## config.mk

```make
export PLATFORM = asap7
export DESIGN_NAME = parity_chk_arb
export DESIGN_NICKNAME = d
export VERILOG_FILES = /design/src/rtl/pchk_pkg.sv /design/src/rtl/rr_arb.sv /design/src/rtl/parity_chk_arb.sv
export SDC_FILE = /design/constraint.sdc
export NUM_CORES = 1
export LEC_CHECK = 0
export ABC_CLOCK_PERIOD_IN_PS = 357
export BUFFER_PORTS_ARGS = -buffer_cell BUFx2_ASAP7_75t_R
export CORE_MARGIN = 1
export CORE_UTILIZATION = 52
export CORNER = BC
export DETAILED_ROUTE_END_ITERATION = 10
export GPL_TIMING_DRIVEN = 0
export HOLD_SLACK_MARGIN = 15.0
export PLACE_DENSITY = 0.85
export SYNTH_ARGS = -nofsm -noshare
export SYNTH_HDL_FRONTEND = slang
export SYNTH_SLANG_ARGS = --single-unit
```

## constraint.sdc

```tcl
# times in ps, capacitances in fF
create_clock -name clk -period 357 [get_ports clk]
set_input_delay 53.55 -clock clk [delete_from_list [all_inputs] [get_ports clk]]
set_output_delay 53.55 -clock clk [all_outputs]
set_load 0.5 [all_outputs]
```

## src/rtl/pchk_pkg.sv

```systemverilog
// Shared defaults and the even-parity helper for the parity checker arbiter.
package pchk_pkg;

    localparam int NREQ_DEF = 4;
    localparam int DW_DEF   = 3;
    localparam int CW_DEF   = 8;

    // Widest data word the helper accepts; narrower words are zero-padded by the caller.
    localparam int MAX_DW   = 32;

    function automatic logic parity_err(input logic [MAX_DW-1:0] data, input logic par);
        return ^{data, par};
    endfunction

endpackage

```

## src/rtl/rr_arb.sv

```systemverilog
// Round-robin grant: first set request found scanning from ptr upward, modulo N.
module rr_arb #(
    parameter int N  = 4,
    parameter int PW = $clog2(N)
) (
    input  logic [N-1:0]  req,
    input  logic [PW-1:0] ptr,
    output logic [N-1:0]  grant
);

    logic [PW-1:0] idx;
    logic          found;

    always_comb begin
        grant = '0;
        found = 1'b0;
        idx   = '0;
        for (int unsigned i = 0; i < N; i++) begin
            // N is a power of two, so the PW-bit add wraps naturally.
            idx = ptr + PW'(i);
            if (!found && req[idx]) begin
                grant[idx] = 1'b1;
                found      = 1'b1;
            end
        end
    end

endmodule

```

## src/rtl/parity_chk_arb.sv

```systemverilog
// Round-robin shared even-parity checker with a single registered result slot.
// Optional per-requester saturating error counters under PCHK_ERR_CNT_EN.
module parity_chk_arb
    import pchk_pkg::*;
#(
    parameter int NREQ = NREQ_DEF,
    parameter int DW   = DW_DEF,
    parameter int CW   = CW_DEF
) (
    input  logic                      clk,
    input  logic                      rst,
    input  logic [NREQ-1:0]           req_valid,
    input  logic [NREQ*DW-1:0]        req_data,
    input  logic [NREQ-1:0]           req_par,
    output logic [NREQ-1:0]           req_ready,
    output logic                      rsp_valid,
    input  logic                      rsp_ready,
    output logic [$clog2(NREQ)-1:0]   rsp_id,
    output logic                      rsp_err
`ifdef PCHK_ERR_CNT_EN
    ,
    input  logic                      clr_cnt,
    output logic [NREQ*CW-1:0]        err_cnt
`endif
);

    localparam int PW = $clog2(NREQ);

    logic [PW-1:0]     ptr;
    logic [NREQ-1:0]   grant;
    logic [PW-1:0]     gidx;
    logic [DW-1:0]     sel_data;
    logic              sel_par;
    logic [MAX_DW-1:0] word_pad;
    logic              acc_err;
    logic              slot_free;
    logic              accept;

    rr_arb #(
        .N  (NREQ),
        .PW (PW)
    ) u_rr_arb (
        .req   (req_valid),
        .ptr   (ptr),
        .grant (grant)
    );

    assign slot_free = ~rsp_valid | rsp_ready;
    assign req_ready = rst ? '0 : (grant & {NREQ{slot_free}});
    assign accept    = |req_ready;

    // One-hot grant drives an AND-OR mux rather than a binary index.
    always_comb begin
        gidx     = '0;
        sel_data = '0;
        sel_par  = 1'b0;
        for (int unsigned k = 0; k < NREQ; k++) begin
            if (grant[k]) begin
                gidx = PW'(k);
            end
            sel_data = sel_data | (req_data[k*DW +: DW] & {DW{grant[k]}});
        end
        sel_par = |(req_par & grant);
    end

    always_comb begin
        word_pad           = '0;
        word_pad[DW-1:0]   = sel_data;
        acc_err            = parity_err(word_pad, sel_par);
    end

    always_ff @(posedge clk) begin
        if (rst) begin
            ptr       <= '0;
            rsp_valid <= 1'b0;
            rsp_id    <= '0;
            rsp_err   <= 1'b0;
        end else begin
            if (accept) begin
                ptr       <= gidx + PW'(1);
                rsp_valid <= 1'b1;
                rsp_id    <= gidx;
                rsp_err   <= acc_err;
            end else if (rsp_ready) begin
                rsp_valid <= 1'b0;
            end
        end
    end

`ifdef PCHK_ERR_CNT_EN
    for (genvar k = 0; k < NREQ; k++) begin : g_cnt
        logic [CW-1:0] cnt;

        always_ff @(posedge clk) begin
            if (rst || clr_cnt) begin
                cnt <= '0;
            end else if (accept && grant[k] && acc_err && (cnt != '1)) begin
                cnt <= cnt + CW'(1);
            end
        end

        assign err_cnt[k*CW +: CW] = cnt;
    end
`endif

endmodule

```

==> results.yml, run 1 <==
placed_design:
  place_inst: 141
  gp_congestion: 0.489
  io_buffers: 29
  placement.cell_area_sq_um: 12.5
  dp_hpwl_um: 171
logic_synthesis:
  synth_area_leaders: "DFFHQNx1 (18%), OA211x2 (12%), OA21x2 (8.6%)"
  synth.distinct_cells: 21
  synth_cells: 82
  synth_top_area_share_pct: 18.5
  avgSynthCellArea_sq_um: 0.116
  seq_area_frac_synth_pct: 18.5
  synth_area_sq_um: 9.48
  ys_ff_latch: 6
  yosysTopAreaCell: "DFFHQNx1"
  yosys_warnings: 1
  synth.net_count: 105
floorplanning:
  row_count: 15
  dieArea_sq_um: 39.3
  die_y_um: 6.27
  core_area_sq_um: 17.1
  ioPinCount: 31
  start_util_pct: 55.6
  die_x_um: 6.27
clock_network:
  clock_latency_ps: 27
  cts_resized: 0
  cts_buffers: 3
  cts_sinks: 6
  ctsHoldBuffers: 0
  cts_setup_buffers: 0
  cts_tree: "done"
  clk_path_buf_depth: 2
  htreeDepth: 1
  cts_root_buffer: "BUFx2"
  path_clk_slew_ps: 9
status:
  status: "finished clean"
sta:
  relSlewSlack_pct: 91.0
  fin_tns_setup_ps: 0
  worst_pin_slew_ps: 28.8
  min_period_ps: 227
  drv_slew: 0
  finalHoldViolCount: 0
  fmax_ghz: 4.41
  setup_viol: 0
  period_share_pct: 63.6
  rsz0062_at_grt: "no"
  fin_skew_ps: 1.22
detailed_routing:
  final_antenna_net_count: 0
  wl_m3_um: 96
  m2Wirelength_um: 72
  routed.top_layer: "M5"
  firstDrtPassIters: 2
  wl_per_cell_um: 1.46
  route.m4.wl_um: 30
  drc: 0
  wl_um: 210
  viasPerCell: 6.15
  drt_iter0_drc: 10
  vias: 886
pwr:
  peakVddDrop_mv: 2.48
  p_int_w: 0.0000738
  power_switching_w: 0.0000375
  swShare_pct: 33.7
  clkPwrFrac_pct: 18.5
  p_comb_share_pct: 51.7
  p_leak_nw: 8.08
  power.share.sequential_pct: 29.8
  p_per_area_mw_per_mm2: 8770
final_layout:
  fill_cells: 106
  layout_common_cells: "BUFx2 (32), OA211x2 (10), AND2x2 (9), INVx1 (8), OA21x2 (8)"
  final_common_cell: "BUFx2"
  finalNonFillerCells: 144
  nets: 139
  area_growth_pct: 33.8
  drive_gt1_share_pct: 58.8
  final_area_sq_um: 12.7
  diodes: 0
worst_setup_path:
  end_kind: "output port"
  r2r-end: "rsp_err$_SDFFE_PP0P_"
  cp.required_ps: 303
  regToRegStartpoint: "ptr[0]$_SDFFE_PP0P_"
  worstSetupPathType: "reg -> out"
  cp_data_arrival_time_ps: 173
  critPathMaxFanout: 9
  start_kind: "register"
  r2r_cells: 8
  r2r_setup_slack_ps: 154
global_routing:
  grt_max_degree: 11
  grt_pass1_wl_um: 342
  grt.total_usage_pct: 7.22
  grt_pass1_vias: 869
  overflow: 0
min_path:
  hold_path_depth: 2
  hold_path_end: "ptr[0]$_SDFFE_PP0P_"
  hp-start: "rst"
  hold_path.class: "in -> reg"
flow_run:
  drv_cap: 0
-- stage by stage --
stage	util (%)	power, W	hold slack, ps	setup slack, ps
floorplan	-	0.0000776	41.7	147
global placement	73.1	0.0000906	42.7	128
detailed placement	73.1	0.0000911	43.7	127
CTS	74.4	0.000111	39.0	131
global route	74.4	0.000115	38.8	124
finish	74.4	0.000111	39.0	130
-- worst max-delay path: stages, from the launching register on --
cell and delay, ps:
DFFHQNx1 35, BUFx3 20, INVx3 10, AO21x1 22
AO32x1 26, AND2x2 17, BUFx2 13
-- synthesized netlist by cell type --
| library cell | n |
|---|---|
| AOI21x1 | 2 |
| AO21x1 | 3 |
| AOI211x1 | 1 |
| BUFx4f | 1 |
| AND2x2 | 9 |
| BUFx3 | 1 |
| NOR2x1 | 6 |
| AND3x1 | 4 |
| BUFx6f | 2 |
| INVx3 | 1 |
| INVx1 | 8 |
| OAI21x1 | 3 |
| OA21x2 | 8 |
| DFFHQNx1 | 6 |
| OR3x1 | 1 |
| OR4x1 | 5 |
| OA22x2 | 2 |
| NOR2x2 | 1 |
| OA211x2 | 10 |
| AO32x1 | 5 |
| XNOR2x1 | 3 |
-- logic make-up after synthesis --
group                     share of synthesized area, %
and+or+nand+nor                                   25.4
xor gates and xnor gates                          5.54
DFF                                               18.5
AOI/OAI and AO/OA                                 40.9
buffers and inverters                             9.69
-- power groups by stage --
stage / Sequential, W / Clock [W] / Combinational, W
5_1_grt: 0.0000333 / 0.0000216 / 0.0000597
6_report: 0.0000331 / 0.0000205 / 0.0000576
4_1_cts: 0.0000331 / 0.0000204 / 0.0000577
3_5_place_dp: 0.0000337 / 0 / 0.0000574
3_3_place_gp: 0.0000337 / 0 / 0.0000570
2_1_floorplan: 0.0000336 / 0 / 0.0000440
-- registers in the layout, summed over array words and instances (netlist names) --
name,count
rsp_err,1
ptr,2
rsp_id,2
rsp_valid,1
-- worst max-delay path by stage --
stage	cells after the start	to	startpoint
global placement	9	rsp_err$_SDFFE_PP0P_	req_valid[2]
CTS	6	req_ready[2]	ptr[0]$_SDFFE_PP0P_
detailed placement	9	rsp_err$_SDFFE_PP0P_	req_valid[2]
global route	6	req_ready[2]	ptr[0]$_SDFFE_PP0P_
finish	6	req_ready[2]	ptr[0]$_SDFFE_PP0P_
floorplan	8	rsp_err$_SDFFE_PP0P_	req_valid[0]
-- per-layer routing --
metal | track usage, % | vias to the layer above
M1 | - | 364
M5 | 3.53 | 0
M7 | 0 | -
M3 | 13.8 | 60
M4 | 4.36 | 21
M2 | 14.0 | 441
M6 | 0 | 0
-- final cells by class --
class                   instances  area [sq um]  area share [%]
well taps                      30         0.875            6.90
clock buffers                   3         0.219            1.72
flip-flops and latches          6          1.75            13.8
inverters                       9         0.423            3.33
multi-input cells              63          6.81            53.7
plain buffers                   4         0.496            3.91
repair buffers                 29          2.11            16.7
Note: power is estimated with default switching activity, not from simulation.
==> run 2, diff against run 1 <==
--- a/config.mk
+++ b/config.mk
@@ -5,15 +5,16 @@
 export SDC_FILE = /design/constraint.sdc
 export NUM_CORES = 1
 export LEC_CHECK = 0
-export ABC_CLOCK_PERIOD_IN_PS = 357
+export ABC_AREA = 1
+export ABC_CLOCK_PERIOD_IN_PS = 190
 export BUFFER_PORTS_ARGS = -buffer_cell BUFx2_ASAP7_75t_R
 export CORE_MARGIN = 1
-export CORE_UTILIZATION = 52
+export CORE_UTILIZATION = 50
 export CORNER = BC
 export DETAILED_ROUTE_END_ITERATION = 10
 export GPL_TIMING_DRIVEN = 0
 export HOLD_SLACK_MARGIN = 15.0
-export PLACE_DENSITY = 0.85
+export PLACE_DENSITY = 0.78
 export SYNTH_ARGS = -nofsm -noshare
 export SYNTH_HDL_FRONTEND = slang
 export SYNTH_SLANG_ARGS = --single-unit
==> constraint.sdc (replaced) <==
# times in ps, capacitances in fF
create_clock -name clk -period 190 [get_ports clk]
set_input_delay 28.5 -clock clk [delete_from_list [all_inputs] [get_ports clk]]
set_output_delay 28.5 -clock clk [all_outputs]
set_load 0.5 [all_outputs]
==> results.yml, run 2 <==
min_path:
  hold_path_depth: 3
  hold_path_end: "rsp_id[0]$_SDFFE_PP0P_"
  hold_path.class: "in -> reg"
  hp-start: "rst"
floorplanning:
  die_x_um: 8.08
  start_util_pct: 51.5
  die_y_um: 8.08
  ioPinCount: 31
  core_area_sq_um: 35.9
  dieArea_sq_um: 65.3
  row_count: 22
sta:
  rsz0062_at_grt: "yes"
  fin_skew_ps: 0.269
  setup_viol: 10
  holdWs_ps: 20.2
  period_share_pct: 143
  fmax_ghz: 3.68
  fin_ws_ps: -81.6
  finalHoldViolCount: 0
  relSlewSlack_pct: 84.7
  min_period_ps: 272
  worst_pin_slew_ps: 48.9
  drv_slew: 0
detailed_routing:
  drt_iter0_drc: 20
  m2Wirelength_um: 141
  vias: 1445
  route.m4.wl_um: 17
  wl_um: 333
  final_antenna_net_count: 0
  firstDrtPassIters: 2
  viasPerCell: 5.39
  drc: 0
  wl_per_cell_um: 1.24
  wl_m3_um: 164
logic_synthesis:
  synth_most_common_cell: "INVx1"
  yosysTopAreaCell: "NOR2x1"
  async_reset_ff_share_pct: 0
  synth_area_sq_um: 18.5
  synth_top_area_share_pct: 13.7
  ys_ff_latch: 6
  synth_top_flop_cell: "DFFHQNx1"
  synth_cells: 175
  yosys_warnings: 1
  synth_area_leaders: "NOR2x1 (14%), AOI21x1 (13%), NOR2x2 (11%)"
  synth.distinct_cells: 25
  synth_commonest_cells: "INVx1 (30), NOR2x1 (29), AOI21x1 (21)"
  avgSynthCellArea_sq_um: 0.106
  synth.net_count: 198
  seq_area_frac_synth_pct: 9.46
worst_setup_path:
  cp_data_arrival_time_ps: 290
  critPathTopFamily: "simple AND/OR/NAND/NOR gates"
  start_kind: "register"
  r2r_cells: 15
  slowest_delay_ps: 40
  cp_common_cell: "NOR2x2"
  r2r_setup_slack_ps: -82
  r2r-end: "rsp_err$_SDFFE_PP0P_"
  cp_cell_sequence: "BUFx6f > INVx6 > NOR2x2 > AO21x2 > NAND2x2 > NOR2x1 > NAND2x2 > NOR2x2 > NOR2x2 > INVx3 > NOR2x2 > AND3x4 > NOR2x2 > BUFx3 > AOI21x1"
  crit_buf_inv: 4
  path_depth: 15
  cp.required_ps: 209
  regToRegStartpoint: "ptr[0]$_SDFFE_PP0P_"
  slowest_stage: "DFFHQNx1"
  end_kind: "register"
  worstSetupPathType: "reg -> reg"
  critPathMaxFanout: 7
clock_network:
  cts_root_buffer: "BUFx2"
  htreeDepth: 1
  path_clk_slew_ps: 10
  cts_sinks: 6
  cts_tree: "done"
  clk_path_buf_depth: 2
  clock_latency_ps: 26
  cts_buffers: 3
pwr:
  p_per_area_mw_per_mm2: 42800
  peakVddDrop_mv: 13.9
  p_comb_share_pct: 87.7
  swShare_pct: 50.1
  p_leak_nw: 15.8
  power_switching_w: 0.000520
  power.share.sequential_pct: 8.6
  p_int_w: 0.000518
  clkPwrFrac_pct: 3.8
final_layout:
  final_common_cell: "BUFx2"
  drive_gt1_share_pct: 45.5
  diodes: 0
  final_area_sq_um: 24.3
  nets: 249
  layout_common_cells: "BUFx2 (31), INVx1 (29), NOR2x1 (25), AOI21x1 (21), NOR2x2 (18)"
  area_growth_pct: 31.2
  fill_cells: 210
  reg_top3: "ptr (2), rsp_id (2)"
placed_design:
  placement.cell_area_sq_um: 22.0
  io_buffers: 30
  gp_congestion: 0.493
  dp_hpwl_um: 274
flow_run:
  drv_cap: 0
global_routing:
  overflow: 0
  grt_pass1_vias: 1389
  grt.total_usage_pct: 7.02
  grt_pass1_wl_um: 603
  grt_max_degree: 11
status:
  status: "finished with violations"
  violations: "setup timing"
==> run 2: cell types whose count changed in the layout (fill, tap and decap cells not counted), moves of 5 or more <==
cell     before  now
INVx1         8   29
AOI21x1       2   21
NOR2x1        6   25
NOR2x2        1   18
NAND2x1       0   16
BUFx3         1   16
OAI21x1       3   15
OA211x2      10    1
NAND2x2       0    6
OA21x2        8    2
AO32x1        5    0
OR4x1         5    0
==> run 2: cell type report <==
cell class	instances	area, sq um	area share, %
inverters	38	2.00	8.23
flip-flops and latches	6	1.75	7.21
plain buffers	3	0.437	1.80
repair buffers	46	3.73	15.4
clock buffers	3	0.219	0.901
well taps	44	1.28	5.29
multi-input cells	128	14.8	61.2
==> run 2: worst register-to-register path, stage by stage (launching register included) <==
cell and delay, ps:
DFFHQNx1 40, BUFx6f 20, INVx6 10, NOR2x2 11
AO21x2 22, NAND2x2 13, NOR2x1 14, NAND2x2 20
NOR2x2 20, NOR2x2 15, INVx3 8, NOR2x2 8
AND3x4 21, NOR2x2 15, BUFx3 20, AOI21x1 8
==> run 2: worst max-delay path by stage <==
stage / to / startpoint / slack (ps)
finish: rsp_err$_SDFFE_PP0P_ / ptr[0]$_SDFFE_PP0P_ / -82
global route: req_ready[2] / ptr[0]$_SDFFE_PP0P_ / -91
CTS: rsp_err$_SDFFE_PP0P_ / ptr[0]$_SDFFE_PP0P_ / -81
detailed placement: ptr[1]$_SDFFE_PP0P_ / ptr[1]$_SDFFE_PP0P_ / -96
global placement: ptr[1]$_SDFFE_PP0P_ / ptr[1]$_SDFFE_PP0P_ / -94
floorplan: ptr[1]$_SDFFE_PP0P_ / ptr[1]$_SDFFE_PP0P_ / -81
==> run 2: repair_timing <==
item,CTS,global route
endpoints found under the hold margin,1,0
setup buffers,14,0
setup endpoints to repair,10,10
gates cloned,1,0
hold buffers,1,0
pin swaps,19,2
gates resized for setup,13,1
==> run 2: cell families after synthesis <==
kind of cell,after synthesis,synth area share [%]
DFF,6,9.46
buffers and inverters,41,12.9
and+or+nand+nor,81,47.4
AOI/OAI and AO/OA,42,25.9
xor gates and xnor gates,5,4.34
==> run 2: through the flow <==
step                instances  setup WS [ps]  TNS [ps]  total power (W)  utilization (%)
floorplan                 175          -80.7      -551         0.000791                -
global placement          249          -94.3      -740         0.000867             61.3
detailed placement        249          -95.5      -746         0.000871             61.3
CTS                       268          -80.8      -748          0.00104             67.4
global route              268          -90.9      -848          0.00108             67.5
finish                    268          -81.6      -755          0.00104             67.5
==> run 2: power by group through the flow <==
stage	Combinational [W]	Clock [W]	Sequential (W)
after floorplan	0.000702	0	0.0000895
after global placement	0.000777	0	0.0000897
after detailed placement	0.000781	0	0.0000897
after CTS	0.000909	0.0000393	0.0000891
after global routing	0.000948	0.0000421	0.0000898
final	0.000910	0.0000392	0.0000890
==> run 2: layer usage <==
metal / vias to the layer above / track usage (%) / share of wire [%]
M1: 634 / - / -
M2: 742 / 15.9 / 42
M3: 54 / 14.4 / 49
M4: 15 / 2.01 / 5.1
M5: 0 / 1.45 / 2.7
M6: 0 / 0 / 0
M7: - / 0 / 0
==> run 3, diff against run 2 <==
--- a/config.mk
+++ b/config.mk
@@ -9,7 +9,7 @@
 export ABC_CLOCK_PERIOD_IN_PS = 190
 export BUFFER_PORTS_ARGS = -buffer_cell BUFx2_ASAP7_75t_R
 export CORE_MARGIN = 1
-export CORE_UTILIZATION = 50
+export CORE_UTILIZATION = 49
 export CORNER = BC
 export DETAILED_ROUTE_END_ITERATION = 10
 export GPL_TIMING_DRIVEN = 0
@@ -17,4 +17,6 @@
 export PLACE_DENSITY = 0.78
 export SYNTH_ARGS = -nofsm -noshare
 export SYNTH_HDL_FRONTEND = slang
+export SYNTH_HIERARCHICAL = 1
+export SYNTH_MINIMUM_KEEP_SIZE = 0
 export SYNTH_SLANG_ARGS = --single-unit
==> results.yml, run 3 <==
final_layout:
  diodes: 0
  fill_cells: 171
  finalNonFillerCells: 226
  nets: 211
  reg_top3: "ptr (2), rsp_id (2)"
  area_growth_pct: 38.9
  drive_gt1_share_pct: 47.3
  multiInputGateArea_sq_um: 12.6
  layout_common_cells: "NAND2x1 (29), BUFx2 (29), BUFx3 (18), NOR2x1 (16), NAND3x1 (12)"
  final_area_sq_um: 21.1
  seqCellArea_sq_um: 1.75
sta:
  holdWs_ps: 16.4
  worst_pin_slew_ps: 40.9
  setup_viol: 10
  rsz0062_at_grt: "yes"
  fin_tns_setup_ps: -789
  period_share_pct: 146
  drv_slew: 0
  fin_ws_ps: -87.5
  fmax_ghz: 3.60
  fin_skew_ps: 1.72
  finalHoldViolCount: 0
  min_period_ps: 278
  relSlewSlack_pct: 87.2
detailed_routing:
  wl_m3_um: 168
  drt_iter0_drc: 13
  m2Wirelength_um: 104
  route.m4.wl_um: 19
  final_antenna_net_count: 0
  firstDrtPassIters: 2
  vias: 1246
  viasPerCell: 5.51
  wl_um: 309
  wl_per_cell_um: 1.37
  drc: 0
  routed.top_layer: "M5"
global_routing:
  grt_pass1_wl_um: 515
  overflow: 0
  grt.total_usage_pct: 6.75
  grt_pass1_vias: 1252
  grt_max_degree: 9
logic_synthesis:
  synth.distinct_cells: 23
  synth-compound-area-share_pct: 16.8
  synth.net_count: 160
  avgSynthCellArea_sq_um: 0.111
  async_reset_ff_share_pct: 0
  synth_commonest_cells: "NAND2x1 (34), NOR2x1 (18), INVx1 (13)"
  yosysTopAreaCell: "NAND2x1"
  synth_area_sq_um: 15.2
  synth_comb_area_leader: "simple AND/OR/NAND/NOR gates"
  synth_area_leaders: "NAND2x1 (20%), NAND3x1 (13%), DFFHQNx1 (12%)"
  yosys_warnings: 33
  synth_most_common_cell: "NAND2x1"
  synth_top_area_share_pct: 19.6
  synth_xor_area_share_pct: 5.47
  seq_area_frac_synth_pct: 11.5
  synth_fa_ha_area_share_pct: 0
  ys_ff_latch: 6
  synth_cells: 137
  synth-simple-area-share_pct: 56.5
  synth_top_flop_cell: "DFFHQNx1"
clock_network:
  clk_path_buf_depth: 2
  path_clk_slew_ps: 9
  htreeDepth: 1
  ctsHoldBuffers: 0
  cts_tree: "done"
  cts_buffers: 3
  clock_latency_ps: 26
  cts_root_buffer: "BUFx2"
  cts_sinks: 6
worst_setup_path:
  critPathMaxFanout: 6
  worstSetupPathType: "reg -> reg"
  regToRegStartpoint: "ptr[0]$_SDFFE_PP0P_"
  end_kind: "register"
  r2r_setup_slack_ps: -88
  start_kind: "register"
  crit_start: "ptr[0]$_SDFFE_PP0P_"
  cp-endpoint: "rsp_err$_SDFFE_PP0P_"
  r2r_cells: 18
  cp.required_ps: 208
  r2r-end: "rsp_err$_SDFFE_PP0P_"
  cp_data_arrival_time_ps: 295
pwr:
  peakVddDrop_mv: 28.5
  p_per_area_mw_per_mm2: 53700
  p_leak_nw: 14.7
  power_w: 0.00113
placed_design:
  io_buffers: 30
  place_inst: 207
  gp_congestion: 0.466
  dp_hpwl_um: 241
  placement.cell_area_sq_um: 19.0
floorplanning:
  row_count: 20
  ioPinCount: 31
  die_x_um: 7.57
  start_util_pct: 51.1
  dieArea_sq_um: 57.3
  die_y_um: 7.57
  core_area_sq_um: 29.7
flow_run:
  drv_cap: 0
min_path:
  hold_path.class: "in -> reg"
  hold_path_depth: 2
status:
  violations: "setup timing"
  status: "finished with violations"
-- run 3: changes by cell type after synthesis, sizes merged, moves of 2 or more --
cell	previous run	this run
BUF	3	6
NOR3	4	0
OAI21	15	9
NAND2	22	35
AND2	5	11
AO21	3	1
NOR2	43	22
INV	38	14
AOI21	21	8
NAND3	3	12
-- run 3: what timing repair did --
| action | CTS | global route |
|---|---|---|
| resized for setup | 7 | 3 |
| endpoints found under the setup margin | 10 | 10 |
| pin swaps | 16 | 14 |
| setup buffers | 13 | 3 |
-- run 3: power by group --
part / switching [W] / internal [W] / total (W)
registers: 0.0000121 / 0.0000875 / 0.0000996
clock network: 0.0000171 / 0.0000210 / 0.0000381
logic: 0.000521 / 0.000475 / 0.000996
total: 0.000550 / 0.000583 / 0.00113
-- run 3: worst min-delay path by stage --
stage                   startpoint                endpoint  slack, ps
2_1_floorplan                  rst  rsp_id[0]$_SDFFE_PP0P_         23
3_3_place_gp   ptr[1]$_SDFFE_PP0P_     ptr[1]$_SDFFE_PP0P_         40
3_5_place_dp   ptr[1]$_SDFFE_PP0P_     ptr[1]$_SDFFE_PP0P_         41
5_1_grt                        rst  rsp_id[0]$_SDFFE_PP0P_         17
4_1_cts                        rst  rsp_id[0]$_SDFFE_PP0P_         16
6_report                       rst  rsp_id[0]$_SDFFE_PP0P_         16
-- run 3: worst max-delay path, cell delays in order, from the launching register on --
cell,delay (ps)
DFFHQNx1,40
INVx2,15
INVx2,13
NOR2x1,14
NOR2x1,14
NAND2x1,11
NAND2x1,11
NOR2x2,13
BUFx6f,17
NAND3x1,9
NAND3x1,16
BUFx6f,18
NAND2x1,8
NAND2x1,10
NOR2x1,12
XOR2x1,22
INVx2,7
NAND2x1,8
AOI21x1,8
-- run 3: logic make-up after synthesis --
| family | count (synthesis) |
|---|---|
| AND/OR/NAND/NOR | 84 |
| AO/OA/AOI/OAI | 22 |
| buffers and inverters | 20 |
| flip-flops | 6 |
| XOR/XNOR | 5 |
-- run 3: layout make-up --
| cell class | instances | share of cell area (%) |
|---|---|---|
| plain buffers | 6 | 4.42 |
| well taps | 40 | 5.53 |
| multi-input cells | 111 | 59.8 |
| inverters | 14 | 3.11 |
| repair buffers | 46 | 17.8 |
| clock buffers | 3 | 1.04 |
| flip-flops and latches | 6 | 8.29 |
-- run 3: layer usage --
layer  track usage, %  up-vias
M2               12.9      642
M4               1.50       24
M3               15.1       56
M5               3.06        0
M1                  -      524
M6                  0        0
M7                  0        -
-- run 3: per-stage QoR --
step                utilization, %  setup WS [ps]
global route                  70.9          -97.9
finish                        70.9          -87.5
CTS                           69.4          -84.8
detailed placement            64.0           -102
global placement              64.0          -96.6
floorplan                        -          -84.6
